`src/rtl/mem_split_pkg.sv`:
```
// Shared encodings for the memory-access splitter: FSM states, access-size
// codes and the byte-count helper.
package mem_split_pkg;

  typedef enum logic [2:0] {
    ST_IDLE    = 3'd0,
    ST_SEND_LO = 3'd1,
    ST_WAIT_LO = 3'd2,
    ST_SEND_HI = 3'd3,
    ST_WAIT_HI = 3'd4,
    ST_DONE    = 3'd5
  } state_t;

  localparam logic [1:0] SZ_BYTE  = 2'b00;
  localparam logic [1:0] SZ_WORD  = 2'b01;
  localparam logic [1:0] SZ_DWORD = 2'b10;

  // The reserved size code behaves like a full 4-byte access.
  function automatic logic [2:0] nbytes_from_size(input logic [1:0] size);
    logic [2:0] n;
    case (size)
      SZ_BYTE:  n = 3'd1;
      SZ_WORD:  n = 3'd2;
      default:  n = 3'd4;
    endcase
    return n;
  endfunction

endpackage

```
`src/rtl/mem_access_splitter_byte_lane_shifter.sv`:
```
// Combinational byte-lane shifter: moves a 64-bit vector by 8*offset bits,
// left (store alignment) or right (load merge), truncated to OUT_W bits.
module byte_lane_shifter #(
  parameter bit SHIFT_RIGHT = 1'b0,
  parameter int OUT_W       = 64
) (
  input  logic [63:0]      i_data,
  input  logic [1:0]       i_off,
  output logic [OUT_W-1:0] o_data
);

  logic [4:0] w_amt;

  assign w_amt  = {i_off, 3'b000};
  assign o_data = OUT_W'(SHIFT_RIGHT ? (i_data >> w_amt) : (i_data << w_amt));

endmodule

```
`src/rtl/mem_access_splitter.sv`:
```
// Splits unaligned loads/stores into one or two aligned 32-bit word requests
// and merges read data. Optional split counter under `MEM_SPLIT_CNT_EN.
//
// state   | meaning
// IDLE    | ready for a new address-generator transaction
// SEND_LO | low word request presented, waiting for mem_req_ready
// WAIT_LO | waiting for the low word response
// SEND_HI | high word request presented (split accesses only)
// WAIT_HI | waiting for the high word response
// DONE    | result presented to writeback until out_ready
module mem_access_splitter
  import mem_split_pkg::*;
(
  input  logic        clk,
  input  logic        rst,
  input  logic        ag_valid,
  output logic        ag_ready,
  input  logic [31:0] ag_addr,
  input  logic [1:0]  ag_size,
  input  logic        ag_wr,
  input  logic [31:0] ag_wdata,
  output logic        mem_req_valid,
  input  logic        mem_req_ready,
  output logic [31:0] mem_addr,
  output logic [3:0]  mem_be,
  output logic        mem_wr,
  output logic [31:0] mem_wdata,
  input  logic        mem_rsp_valid,
  input  logic [31:0] mem_rsp_data,
  output logic        out_valid,
  input  logic        out_ready,
  output logic [31:0] out_data
`ifdef MEM_SPLIT_CNT_EN
  ,
  output logic [15:0] split_cnt
`endif
);

  state_t      r_state;
  state_t      w_state_nxt;
  logic [31:0] r_addr;
  logic [2:0]  r_nbytes;
  logic        r_wr;
  logic [31:0] r_wdata;
  logic        r_split;
  logic [31:0] r_rsp_lo;
  logic [31:0] r_rsp_hi;

  logic [2:0]  w_ag_nbytes;
  logic [3:0]  w_ag_end;
  logic        w_ag_split;
  logic        w_accept;
  logic [1:0]  w_off;
  logic [7:0]  w_lo_mask;
  logic [7:0]  w_mask8;
  logic [31:0] w_data_mask;
  logic [63:0] w_wide;
  logic [31:0] w_merged;

  assign w_ag_nbytes = nbytes_from_size(ag_size);
  assign w_ag_end    = {2'b00, ag_addr[1:0]} + {1'b0, w_ag_nbytes};
  assign w_ag_split  = (w_ag_end > 4'd4);
  assign w_accept    = (r_state == ST_IDLE) && ag_valid;

  assign w_off = r_addr[1:0];

  always_comb begin
    w_lo_mask   = 8'h0F;
    w_data_mask = 32'hFFFF_FFFF;
    case (r_nbytes)
      3'd1: begin
        w_lo_mask   = 8'h01;
        w_data_mask = 32'h0000_00FF;
      end
      3'd2: begin
        w_lo_mask   = 8'h03;
        w_data_mask = 32'h0000_FFFF;
      end
      default: begin
        w_lo_mask   = 8'h0F;
        w_data_mask = 32'hFFFF_FFFF;
      end
    endcase
  end

  assign w_mask8 = w_lo_mask << w_off;

  byte_lane_shifter #(.SHIFT_RIGHT(1'b0), .OUT_W(64)) u_wr_align (
    .i_data (ag_wdata_pad(r_wdata)),
    .i_off  (w_off),
    .o_data (w_wide)
  );

  byte_lane_shifter #(.SHIFT_RIGHT(1'b1), .OUT_W(32)) u_rd_merge (
    .i_data ({r_rsp_hi, r_rsp_lo}),
    .i_off  (w_off),
    .o_data (w_merged)
  );

  function automatic logic [63:0] ag_wdata_pad(input logic [31:0] d);
    return {32'h0, d};
  endfunction

  always_ff @(posedge clk) begin
    if (rst) begin
      r_state <= ST_IDLE;
    end else begin
      r_state <= w_state_nxt;
    end
  end

  always_comb begin
    w_state_nxt   = r_state;
    ag_ready      = 1'b0;
    mem_req_valid = 1'b0;
    mem_addr      = 32'h0;
    mem_be        = 4'h0;
    mem_wr        = 1'b0;
    mem_wdata     = 32'h0;
    out_valid     = 1'b0;
    out_data      = 32'h0;
    case (r_state)
      ST_IDLE: begin
        ag_ready = !rst;
        if (ag_valid) begin
          w_state_nxt = ST_SEND_LO;
        end
      end
      ST_SEND_LO: begin
        mem_req_valid = 1'b1;
        mem_addr      = {r_addr[31:2], 2'b00};
        mem_be        = w_mask8[3:0];
        mem_wr        = r_wr;
        mem_wdata     = w_wide[31:0];
        if (mem_req_ready) begin
          w_state_nxt = ST_WAIT_LO;
        end
      end
      ST_WAIT_LO: begin
        if (mem_rsp_valid) begin
          w_state_nxt = r_split ? ST_SEND_HI : ST_DONE;
        end
      end
      ST_SEND_HI: begin
        // Next word address wraps naturally at the top of the address space.
        mem_req_valid = 1'b1;
        mem_addr      = {r_addr[31:2] + 30'd1, 2'b00};
        mem_be        = w_mask8[7:4];
        mem_wr        = r_wr;
        mem_wdata     = w_wide[63:32];
        if (mem_req_ready) begin
          w_state_nxt = ST_WAIT_HI;
        end
      end
      ST_WAIT_HI: begin
        if (mem_rsp_valid) begin
          w_state_nxt = ST_DONE;
        end
      end
      ST_DONE: begin
        out_valid = 1'b1;
        out_data  = r_wr ? 32'h0 : (w_merged & w_data_mask);
        if (out_ready) begin
          w_state_nxt = ST_IDLE;
        end
      end
      default: begin
        w_state_nxt = ST_IDLE;
      end
    endcase
  end

  always_ff @(posedge clk) begin
    if (rst) begin
      r_addr   <= 32'h0;
      r_nbytes <= 3'd0;
      r_wr     <= 1'b0;
      r_wdata  <= 32'h0;
      r_split  <= 1'b0;
      r_rsp_lo <= 32'h0;
      r_rsp_hi <= 32'h0;
    end else begin
      if (w_accept) begin
        r_addr   <= ag_addr;
        r_nbytes <= w_ag_nbytes;
        r_wr     <= ag_wr;
        r_wdata  <= ag_wdata;
        r_split  <= w_ag_split;
        r_rsp_lo <= 32'h0;
        r_rsp_hi <= 32'h0;
      end
      if ((r_state == ST_WAIT_LO) && mem_rsp_valid) begin
        r_rsp_lo <= mem_rsp_data;
      end
      if ((r_state == ST_WAIT_HI) && mem_rsp_valid) begin
        r_rsp_hi <= mem_rsp_data;
      end
    end
  end

`ifdef MEM_SPLIT_CNT_EN
  logic [15:0] r_split_cnt;

  always_ff @(posedge clk) begin
    if (rst) begin
      r_split_cnt <= 16'h0;
    end else if (w_accept && w_ag_split) begin
      r_split_cnt <= r_split_cnt + 16'd1;
    end
  end

  assign split_cnt = r_split_cnt;
`endif

endmodule

```
`config.mk`:
```
export PLATFORM = asap7
export DESIGN_NAME = mem_access_splitter
export DESIGN_NICKNAME = d
export VERILOG_FILES = /design/src/rtl/mem_split_pkg.sv /design/src/rtl/mem_access_splitter_byte_lane_shifter.sv /design/src/rtl/mem_access_splitter.sv
export SDC_FILE = /design/constraint.sdc
export NUM_CORES = 1
export LEC_CHECK = 0
export ABC_AREA = 1
export BUFFER_PORTS_ARGS = -buffer_cell BUFx2_ASAP7_75t_R
export CAP_MARGIN = 40
export CORE_ASPECT_RATIO = 0.8
export CORE_MARGIN = 0.75
export CORE_UTILIZATION = 40
export CORNER = WC
export CTS_CLUSTER_DIAMETER = 8
export DETAILED_ROUTE_END_ITERATION = 10
export MAX_ROUTING_LAYER = M5
export PLACE_DENSITY_LB_ADDON = 0.05
export SETUP_SLACK_MARGIN = 40.0
export SYNTH_ARGS = -nofsm -noshare
export SYNTH_HDL_FRONTEND = slang
export SYNTH_SLANG_ARGS = --single-unit
```
`constraint.sdc`:
```
# times in ps, capacitances in fF
create_clock -name clk -period 1395 [get_ports clk]
set_input_delay 279 -clock clk [delete_from_list [all_inputs] [get_ports clk]]
set_output_delay 279 -clock clk [all_outputs]
set_load 0.5 [all_outputs]
```
==> results of run 1 <==
registers in the layout, summed over array words and instances, names as in the netlist:
signal and cells:
r_addr 32, r_rsp_lo 32, r_wdata 32, r_rsp_hi 24
r_nbytes 3, r_state 3, r_split 1, r_wr 1
layout by cell type (no fill, tap or decap), types with 2 or more instances in the layout:
cell type | synthesis | routed
INVx2 | 3 | 4
DFFHQNx1 | 128 | 126
BUFx24 | 0 | 3
AND2x2 | 62 | 62
BUFx5 | 0 | 2
INVx6 | 0 | 3
AOI22x1 | 40 | 40
NOR3x1 | 2 | 2
NAND2x2 | 6 | 6
OAI22x1 | 24 | 24
NOR2x1 | 99 | 99
BUFx2 | 102 | 214
TIELOx1 | 1 | 2
OAI21x1 | 26 | 26
INVx1 | 126 | 122
NAND2x1 | 117 | 117
OR3x1 | 5 | 5
OA211x2 | 47 | 47
INVx3 | 1 | 6
AO32x1 | 17 | 17
BUFx10 | 0 | 16
INVx5 | 0 | 2
BUFx4f | 0 | 2
NOR2x2 | 31 | 31
BUFx4 | 1 | 2
AND3x1 | 26 | 26
NAND3x1 | 5 | 5
AO21x1 | 79 | 79
AOI21x1 | 28 | 28
AND3x2 | 3 | 3
OA21x2 | 134 | 134
per-stage QoR:
stage,area (um^2),hold slack (ps),setup slack (ps)
after floorplan,133,98.3,662
after global placement,141,104,465
after detailed placement,141,104,459
after CTS,147,105,321
after global routing,147,108,296
final,147,105,336
worst max path at each step:
stage                      startpoint   endpoint  slack, ps
6_report       r_addr[1]$_SDFFE_PP0P_  mem_be[2]        336
5_1_grt        r_addr[1]$_SDFFE_PP0P_  mem_be[2]        296
4_1_cts        r_addr[1]$_SDFFE_PP0P_  mem_be[2]        321
3_5_place_dp   r_addr[1]$_SDFFE_PP0P_  mem_be[2]        459
3_3_place_gp   r_addr[1]$_SDFFE_PP0P_  mem_be[2]        465
2_1_floorplan                     rst   ag_ready        662
worst max-delay path, delay by kind of cell (launching register included):
family | cells | cell delay, ps
compound gates | 2 | 64
buf+inv | 3 | 287
flops | 1 | 162
simple gates | 1 | 133
kinds of logic after synthesis:
family | synth area share, %
compound gates | 33.0
simple gates | 26.2
buf+inv | 12.7
flops | 28.2
other cells | 0.0330
power by group through the flow:
stage / Clock [W] / Combinational [W] / Sequential, W
6_report: 0.000100 / 0.000174 / 0.000131
5_1_grt: 0.000104 / 0.000184 / 0.000132
4_1_cts: 0.000101 / 0.000174 / 0.000131
3_5_place_dp: 0 / 0.000174 / 0.000134
3_3_place_gp: 0 / 0.000174 / 0.000134
2_1_floorplan: 0 / 0.000164 / 0.000128
layer usage:
| layer | up-vias | wire, um | track usage (%) |
|---|---|---|---|
| M6 | 0 | 0 | - |
| M7 | - | 0 | - |
| M5 | 0 | 117 | 2.92 |
| M1 | 3984 | - | - |
| M3 | 537 | 1420 | 18.0 |
| M4 | 142 | 262 | 3.39 |
| M2 | 5418 | 1650 | 28.2 |
synthesized netlist by cell type:
master	count
NAND2x2	6
BUFx2	102
OA211x2	47
NAND2x1	117
BUFx6f	7
AND3x4	1
NOR2x1	99
BUFx3	16
AND2x6	1
AOI21x1	28
OR2x2	1
OR4x1	1
INVx1	126
OAI22x1	24
NOR2x2	31
AND2x4	1
TIELOx1	1
BUFx4	1
AND4x1	1
AO32x1	17
DFFHQNx1	128
OR3x1	5
BUFx12f	4
INVx2	3
OAI21x1	26
NOR3x1	2
AND3x1	26
NAND3x1	5
AND2x2	62
OA21x2	134
AND3x2	3
AO21x1	79
AOI22x1	40
INVx3	1
area by class of cell:
type / instances / area [um^2]
clock buffer: 22 / 4.91
clock inverter: 8 / 0.773
fill: 1802 / 182
inverter: 130 / 5.88
multi-input combinational: 757 / 78.4
sequential: 128 / 37.4
tap: 120 / 3.50
tie: 2 / 0.0875
timing repair buffer: 217 / 15.9
==> results by group, run 1 <==
Routing
  – # DRC: 0
  – Initial drt markers: 199
  – Routed Antenna Nets: 0
  – DRT Pass-1 Iters: 4
  – Via count: 10100
  – Vias per Instance: 7.28
  – WL final: 3450 um
  – DR WL/cell: 2.49 um

Clock tree
  – CTS root buffer: BUFx4
  – Deepest clock path buffer count: 2
  – H-tree levels: 4
  – Cts hold-fix bufs: 0
  – Clock transition at the registers of the reported paths: 24 ps
  – CTS tree: built
  – Num CTS Buffers: 17
  – Post-CTS Resized: 0
  – Worst-skew pair later-pin latency: 125 ps
  – Post-CTS setup buffers: 0
  – Clock Sinks: 128

Power
  – Final Power: 0.000405 W
  – Internal power: 0.000250 W
  – Leak: 1960 nW
  – Combinational fraction of design power: 42.9%
  – Power Density: 2760 nW/um^2
  – Psw: 0.000153 W
  – Clock power share: 24.7%
  – Sequential Power Share: 32.3%
  – Sw frac: 37.8%
  – Worst ir drop on vdd: 0.000825 V

Synth
  – Area share of the largest cell type after synthesis: 28.2%
  – Area leader, netlist: DFFHQNx1
  – Yosys warns: 1
  – #FFs+latches synth: 128
  – Top cells by area, synth: DFFHQNx1 28%, OA21x2 10%, NAND2x1 7.7%, NOR2x1 6.5%, BUFx2 5.6%
  – Synthesized area per cell: 0.116 um^2
  – Cell Area, Synth: 132 um^2
  – Mapped Cells: 1146
  – Post-synthesis cell type count: 34
  – Sequential share of the synthesized area: 28.2%

Global route
  – Vias in the first global route: 9221
  – Global-route wire length before repair: 5160 um
  – GRT overflow: 0
  – Pin count of the biggest net entering global routing: 78
  – All-Layer GR Usage: 13.8%

Setup path
  – Cell Chain, Critical Path: INVx3 -> BUFx2 -> AND3x1 -> AOI21x1 -> OAI21x1 -> BUFx2
  – Reg2reg start: r_state[1]$_SDFFE_PP0P_
  – Reg2reg setup slack: 654 ps
  – Crit path kind: flip-flop to output pin
  – CP max FO: 37
  – Most frequent CP cell: BUFx2
  – Startpoint types: flip-flop
  – Reg2Reg Capture Point: r_wdata[1]$_SDFFE_PP0P_
  – WP data required: 1116 ps
  – Crit-path max cell delay: 162 ps
  – Critical-path top delay cell: DFFHQNx2
  – Critical path endpoint category: output pin
  – Arrival @ worst endpoint: 780 ps
  – Worst reg2reg path depth: 7

Cells and area
  – Layout Cells excl Fill: 1384
  – Ant diodes: 0
  – Area delta synth->final: 10.8%
  – Share of layout cells above drive strength 1: 43.0%
  – Final core occ: 44.6%
  – Final nets: 1358

Timing
  – Slew at the pin closest to its max-slew limit: 259 ps
  – Min Tclk post-route: 1059 ps
  – RSZ-0062 raised after global routing: no
  – Clk_skew: 6.80 ps
  – Setup TNS: 0 ps
  – Fmax: 944 MHz
  – Setup violators final: 0
  – Crit share post-route: 75.9%
  – Pins Over Slew Limit: 0
  – Hold Vio Cnt, Final: 0
  – Max-slew headroom: 18.9%

Min path
  – Worst hold start: r_rsp_hi[11]$_SDFFE_PP0P_
  – Worst hold path depth: 2
  – Worst min path class: flip-flop to flip-flop
  – Hold Path End: r_rsp_hi[11]$_SDFFE_PP0P_

Floorplanning
  – CORE AREA: 329 um^2
  – Die area: 388 um^2
  – Initial Utilization: 40.3%
  – Die W: 21.8 um
  – IO Pins: 209
  – Die Height: 17.8 um
  – Site Rows: 60

Outcome
  – Status: complete, no violations

Placement
  – Count of input and output buffers: 206
  – Post-DP HPWL: 2490 um
  – Placed insts: 1354
  – RePlAce Congestion: 0.607

Job
  – Maxcap violations: 0
No activity file was read; power rests on OpenSTA's default activity.
==> inputs of run 2 (changes only) <==
--- a/config.mk
+++ b/config.mk
@@ -5,7 +5,7 @@
 export SDC_FILE = /design/constraint.sdc
 export NUM_CORES = 1
 export LEC_CHECK = 0
-export ABC_AREA = 1
+export ABC_AREA = 0
 export BUFFER_PORTS_ARGS = -buffer_cell BUFx2_ASAP7_75t_R
 export CAP_MARGIN = 40
 export CORE_ASPECT_RATIO = 0.8
==> constraint.sdc (replaced) <==
# times in ps, capacitances in fF
create_clock -name clk -period 1030 [get_ports clk]
set_input_delay 206 -clock clk [delete_from_list [all_inputs] [get_ports clk]]
set_output_delay 206 -clock clk [all_outputs]
set_load 0.5 [all_outputs]
==> run 2 against run 1 <==
  * Clock power up 34%
  * Power down 4.7%
  * Clock-buffer cell count up 1
  * First-iteration DRC count up 28%
  * Critical endpoint unchanged
  * Largest cell class unchanged
==> results by group, run 2 <==
Outcome
  – Status: complete, no violations

Clock tree
  – Clock Sinks: 128
  – H-tree levels: 4
  – Num CTS Buffers: 17
  – Deepest clock path buffer count: 2
  – CTS root buffer: BUFx4
  – Cts hold-fix bufs: 0
  – CTS tree: built
  – Post-CTS setup buffers: 0
  – Worst-skew pair later-pin latency: 123 ps
  – Post-CTS Resized: 0
  – Clock transition at the registers of the reported paths: 23 ps

Routing
  – DR WL M3: 1260 um
  – WL final: 3290 um
  – Initial drt markers: 254
  – DRT Pass-1 Iters: 4
  – Vias per Instance: 7.72
  – M2 wire length: 1610 um
  – Via count: 9924
  – Routed Antenna Nets: 0
  – # DRC: 0
  – M4 routed WL: 302 um
  – DR WL/cell: 2.56 um

Synth
  – Compound-Gate Fraction of Synth Area: 29.9%
  – Cell with the most instances after synthesis: NAND2x1
  – Area leader, netlist: DFFHQNx1
  – Post-synth top cells: 179 x NAND2x1, 174 x BUFx2, 138 x OA211x2
  – Most used DFF post-synth: DFFHQNx1
  – Area share of the largest cell type after synthesis: 29.7%
  – Synthesized area per cell: 0.115 um^2
  – Sequential share of the synthesized area: 29.7%
  – Largest family of logic cells by synthesized area: compound AO/OA/AOI/OAI gates
  – Adder-cell share of the synthesized area: 0%
  – Yosys warns: 1
  – Post-synthesis xor/xnor area fraction: 0.765%
  – Synth async-reset ratio: 0%
  – Post-synthesis simple-gate area fraction: 26.8%
  – Top cells by area, synth: DFFHQNx1 30%, OA211x2 13%, NAND2x1 12%, BUFx2 10%, AOI21x1 5.7%
  – Post-synthesis cell type count: 28
  – Mapped Cells: 1094
  – Cell Area, Synth: 126 um^2
  – #FFs+latches synth: 128

Timing
  – Slew at the pin closest to its max-slew limit: 312 ps
  – Pins Over Slew Limit: 0
  – Setup violators final: 0
  – Crit share post-route: 85.7%
  – Clk_skew: 7.42 ps
  – Setup TNS: 0 ps
  – Fmax: 1130 MHz
  – Min Tclk post-route: 883 ps
  – RSZ-0062 raised after global routing: no
  – Hold Vio Cnt, Final: 0
  – Max-slew headroom: 2.52%

Setup path
  – Reg2reg setup slack: 442 ps
  – Delay-heaviest family, CP: simple AND/OR/NAND/NOR gates
  – Crit path kind: flip-flop to output pin
  – Critical path endpoint category: output pin
  – Critical-path top delay cell: DFFHQNx1
  – Arrival @ worst endpoint: 677 ps
  – Crit-path max cell delay: 128 ps
  – CP max FO: 12
  – CP Buf/Inv Count: 2
  – Cell Chain, Critical Path: INVx1 -> OR3x1 -> NOR2x1 -> AND3x1 -> OR3x1 -> BUFx2
  – WP data required: 824 ps
  – Most frequent CP cell: OR3x1
  – Startpoint types: flip-flop

Floorplanning
  – Initial Utilization: 40.6%
  – Site Rows: 58
  – Die W: 21.3 um
  – Die area: 370 um^2
  – IO Pins: 209
  – CORE AREA: 310 um^2
  – Die Height: 17.4 um

Placement
  – Placed Area: 133 um^2
  – Post-DP HPWL: 2340 um
  – Count of input and output buffers: 206
  – RePlAce Congestion: 0.614

Cells and area
  – Final core occ: 44.6%
  – Share of layout cells above drive strength 1: 47.0%
  – Most frequent cells in the layout: 212 x BUFx2, 179 x NAND2x1, 138 x OA211x2
  – Final nets: 1262
  – Ant diodes: 0
  – Area delta synth->final: 9.89%
  – Most common cell after layout, fill and taps aside: BUFx2
  – Biggest regs: r_addr: 32 flops, r_rsp_lo: 32 flops, r_wdata: 32 flops
  – Finished layout cell area: 138 um^2

Power
  – Sequential Power Share: 37.4%
  – Sw frac: 30.2%
  – Clock power share: 34.8%
  – Combinational fraction of design power: 27.8%
  – Power Density: 2790 nW/um^2
  – Leak: 1870 nW
  – Internal power: 0.000267 W
  – Psw: 0.000116 W
  – Worst ir drop on vdd: 0.00100 V

Global route
  – Vias in the first global route: 8829
  – Global-route wire length before repair: 4890 um
  – All-Layer GR Usage: 13.6%
  – GRT overflow: 0
  – Pin count of the biggest net entering global routing: 129

Min path
  – Worst min path class: flip-flop to flip-flop

Job
  – Maxcap violations: 0
-- run 2: cell count changes in the layout (fill, tap and decap cells not counted), moves of 29 or more --
| cell | change |
|---|---|
| OR2x2 | +29 |
| AOI21x1 | +34 |
| AOI22x1 | -39 |
| NAND2x1 | +62 |
| OR3x1 | +73 |
| NOR2x1 | -91 |
| INVx1 | -51 |
| AO21x1 | -55 |
| OA211x2 | +91 |
| NOR2x2 | -31 |
| OA21x2 | -68 |
-- run 2: per-layer routing --
layer  GRT usage (%)  vias up  share of wire (%)
M4              4.25      124                9.2
M5              2.70        0                3.6
M7                 -        -                  0
M2              29.2     5397                 49
M1                 -     3837                  -
M6                 -        0                  0
M3              15.9      566                 38
-- run 2: power groups by stage --
| stage | sequential, W | clock, W | combinational (W) |
|---|---|---|---|
| 2_1_floorplan | 0.000144 | 0 | 0.0000974 |
| 3_3_place_gp | 0.000148 | 0 | 0.000107 |
| 3_5_place_dp | 0.000148 | 0 | 0.000107 |
| 4_1_cts | 0.000144 | 0.000136 | 0.000107 |
| 5_1_grt | 0.000145 | 0.000140 | 0.000113 |
| 6_report | 0.000144 | 0.000134 | 0.000107 |
-- run 2: path summary, 6_finish.rpt --
check,startpoint,end,cells after the start
hold reg to reg,r_rsp_lo[11]$_SDFFE_PP0P_,r_rsp_lo[11]$_SDFFE_PP0P_,2
setup reg to reg,r_state[1]$_SDFFE_PP0P_,r_split$_SDFFE_PP0P_,6
hold / removal,r_rsp_lo[11]$_SDFFE_PP0P_,r_rsp_lo[11]$_SDFFE_PP0P_,2
setup / recovery,r_state[2]$_SDFFE_PP0P_,mem_be[2],6
-- run 2: area by class of cell --
| cell class | count | area [um^2] |
|---|---|---|
| Fill cell | 1731 | 172 |
| Multi-Input combinational cell | 715 | 72.3 |
| Sequential cell | 128 | 37.4 |
| Timing Repair Buffer | 219 | 16.2 |
| Clock buffer | 23 | 4.93 |
| Tap cell | 116 | 3.38 |
| Inverter | 74 | 3.30 |
| Clock inverter | 8 | 0.758 |
| Tie cell | 2 | 0.0875 |
-- run 2: kinds of logic after synthesis --
family	count (synthesis)
compound gates	330
xor+xnor	6
buf+inv	250
flops	128
other cells	1
simple gates	379
-- run 2: worst register-to-register path, delay by kind of cell, from the launching register on --
kind	cells	stage delay (ps)
buf+inv	2	209
compound gates	1	34
flops	1	81
simple gates	3	242
-- run 2: per-stage QoR --
| step | worst slack [ps] | power [W] | hold WS (ps) | cells |
|---|---|---|---|---|
| 6_report | 147 | 0.000386 | 96.5 | 1285 |
| 3_3_place_gp | 289 | 0.000255 | 95.7 | 1254 |
| 2_1_floorplan | 352 | 0.000241 | 93.6 | 1095 |
| 3_5_place_dp | 285 | 0.000254 | 95.4 | 1254 |
| 5_1_grt | 113 | 0.000398 | 99.9 | 1285 |
| 4_1_cts | 148 | 0.000387 | 96.4 | 1285 |
==> inputs of run 3 (changes only) <==
==> constraint.sdc (replaced) <==
# times in ps, capacitances in fF
create_clock -name clk -period 1030 [get_ports clk]
set_input_delay 51.5 -clock clk [delete_from_list [all_inputs] [get_ports clk]]
set_output_delay 51.5 -clock clk [all_outputs]
set_load 0.5 [all_outputs]
==> run 3 against run 2 <==
  * Critical path depth unchanged
  * Final cell count grew 12%
  * Critical endpoint is now mem_addr[24]
  * Worst setup slack improved by 110 ps
  * Largest cell class unchanged
  * Largest power group unchanged
  * Clock skew rose by 0.46 ps
  * Highest routed layer unchanged
  * Die area is the same
  * Flip-flop and latch count unchanged
  * Power rose by 2.7%
  * Clock-buffer cell count increased by 2
==> results by group, run 3 (same netlist as run 2, synthesis figures left out) <==
Routing
  – Routed Antenna Nets: 0
  – WL final: 3350 um
  – # DRC: 0
  – Initial drt markers: 309
  – DRT Pass-1 Iters: 4
  – Via count: 10600
  – DR WL/cell: 2.32 um
  – Vias per Instance: 7.32

Power
  – Sw frac: 29.9%
  – Worst ir drop on vdd: 0.000894 V
  – Sequential Power Share: 36.8%
  – Combinational fraction of design power: 28.6%
  – Clock power share: 34.6%
  – Internal power: 0.000276 W
  – Leak: 2020 nW
  – Power Density: 2640 nW/um^2
  – Psw: 0.000119 W

Cells and area
  – Ant diodes: 0
  – Biggest regs: r_addr: 32 flops, r_rsp_lo: 32 flops, r_wdata: 32 flops
  – Share of layout cells above drive strength 1: 53.3%
  – Final nets: 1419
  – Finished layout cell area: 150 um^2
  – Area delta synth->final: 19.1%
  – Most common cell after layout, fill and taps aside: BUFx2
  – Most frequent cells in the layout: 370 x BUFx2, 179 x NAND2x1, 138 x OA211x2

Timing
  – Setup TNS: 0 ps
  – Slew at the pin closest to its max-slew limit: 266 ps
  – RSZ-0062 raised after global routing: no
  – Pins Over Slew Limit: 0
  – Setup violators final: 0
  – Worst setup margin: 259 ps
  – Min Tclk post-route: 771 ps
  – Max-slew headroom: 17.0%
  – Hold Vio Cnt, Final: 0
  – Fmax: 1300 MHz
  – Hold Slack: 7.41 ps
  – Clk_skew: 7.88 ps
  – Crit share post-route: 74.9%

Clock tree
  – Worst-skew pair later-pin latency: 124 ps
  – CTS tree: built
  – CTS root buffer: BUFx4
  – Deepest clock path buffer count: 2
  – Num CTS Buffers: 17
  – Clock transition at the registers of the reported paths: 23 ps
  – Clock Sinks: 128
  – H-tree levels: 4

Setup path
  – Arrival @ worst endpoint: 720 ps
  – CP max FO: 16
  – Startpoint types: flip-flop
  – Crit path kind: flip-flop to output pin
  – Reg2reg setup slack: 428 ps
  – Worst reg2reg path depth: 5
  – Crit-path max cell delay: 148 ps
  – Crit path from: r_state[1]$_SDFFE_PP0P_
  – WP data required: 979 ps
  – Critical path endpoint category: output pin
  – Critical-path top delay cell: DFFHQNx1
  – Cell Chain, Critical Path: OR5x1 -> OR3x1 -> OR4x1 -> OR4x1 -> AND3x2 -> BUFx2
  – Reg2Reg Capture Point: r_rsp_hi[15]$_SDFFE_PP0P_
  – CP endpoint: mem_addr[24]
  – Most frequent CP cell: OR4x1
  – Reg2reg start: r_state[2]$_SDFFE_PP0P_

Placement
  – Placed Area: 132 um^2
  – Post-Place Setup Slack: 394 ps
  – Post-DP HPWL: 2350 um
  – RePlAce Congestion: 0.605
  – Count of input and output buffers: 206

Floorplanning
  – IO Pins: 209
  – Initial Utilization: 40.6%
  – Die area: 370 um^2
  – Die W: 21.3 um
  – Site Rows: 58
  – Die Height: 17.4 um
  – CORE AREA: 310 um^2

Global route
  – Vias in the first global route: 9393
  – Pin count of the biggest net entering global routing: 89
  – Global-route wire length before repair: 5010 um
  – GRT overflow: 0
  – All-Layer GR Usage: 13.8%

Min path
  – Worst min path class: primary input to flip-flop

Job
  – Maxcap violations: 0

Outcome
  – Status: complete, no violations
run 3: cell count changes in the layout (fill, tap and decap cells not counted), sizes merged:
cell,change
BUF,+159
INV,-1
run 3: worst min path at each step:
stage                           endpoint  slack, ps  cells after the start             start
6_report        r_wdata[24]$_SDFFE_PP0P_          7                      3      ag_wdata[24]
5_1_grt          r_addr[23]$_SDFFE_PP0P_        0.7                      3       ag_addr[23]
4_1_cts           r_addr[5]$_SDFFE_PP0P_        0.2                      3        ag_addr[5]
3_5_place_dp   r_rsp_lo[27]$_SDFFE_PP0P_         95                      3  mem_rsp_data[27]
3_3_place_gp   r_rsp_lo[27]$_SDFFE_PP0P_         95                      3  mem_rsp_data[27]
2_1_floorplan   r_rsp_hi[0]$_SDFFE_PP0P_         66                      2   mem_rsp_data[0]
run 3: layer usage:
metal	global-route usage, %	vias to the layer above	wire length (um)
M1	-	4152	-
M3	17.1	638	1340
M5	2.64	0	109
M7	-	-	0
M2	29.5	5650	1620
M4	3.39	128	284
M6	-	0	0
run 3: stage by stage:
stage	instances	util [%]	power, W
floorplan	1095	-	0.000241
global placement	1252	42.7	0.000255
detailed placement	1252	42.7	0.000254
CTS	1426	47.9	0.000397
global route	1443	48.3	0.000409
finish	1443	48.3	0.000396
run 3: repair_timing:
item,in CTS,in global routing
hold endpoints to repair,104,17
hold buffers,142,17
resized for setup,0,0
setup buffers,0,0
run 3: power groups by stage:
stage | combinational [W] | sequential (W) | clock, W
after floorplan | 0.0000974 | 0.000144 | 0
after global placement | 0.000105 | 0.000150 | 0
after detailed placement | 0.000105 | 0.000149 | 0
after CTS | 0.000112 | 0.000146 | 0.000139
after global routing | 0.000119 | 0.000147 | 0.000143
final | 0.000113 | 0.000146 | 0.000137
run 3: cell type report:
type,instances,area [um^2]
Timing Repair Buffer,376,27.6
Fill cell,1740,160
Sequential cell,128,37.4
Tap cell,116,3.38
Clock buffer,25,5.16
Inverter,74,3.30
Tie cell,2,0.0875
Multi-Input combinational cell,715,72.3
Clock inverter,7,0.685
run 3: critical path: cells and delay by family (launching register included):
family	cells	cell delay (ps)
buf+inv	1	28
flops	1	148
simple gates	5	415
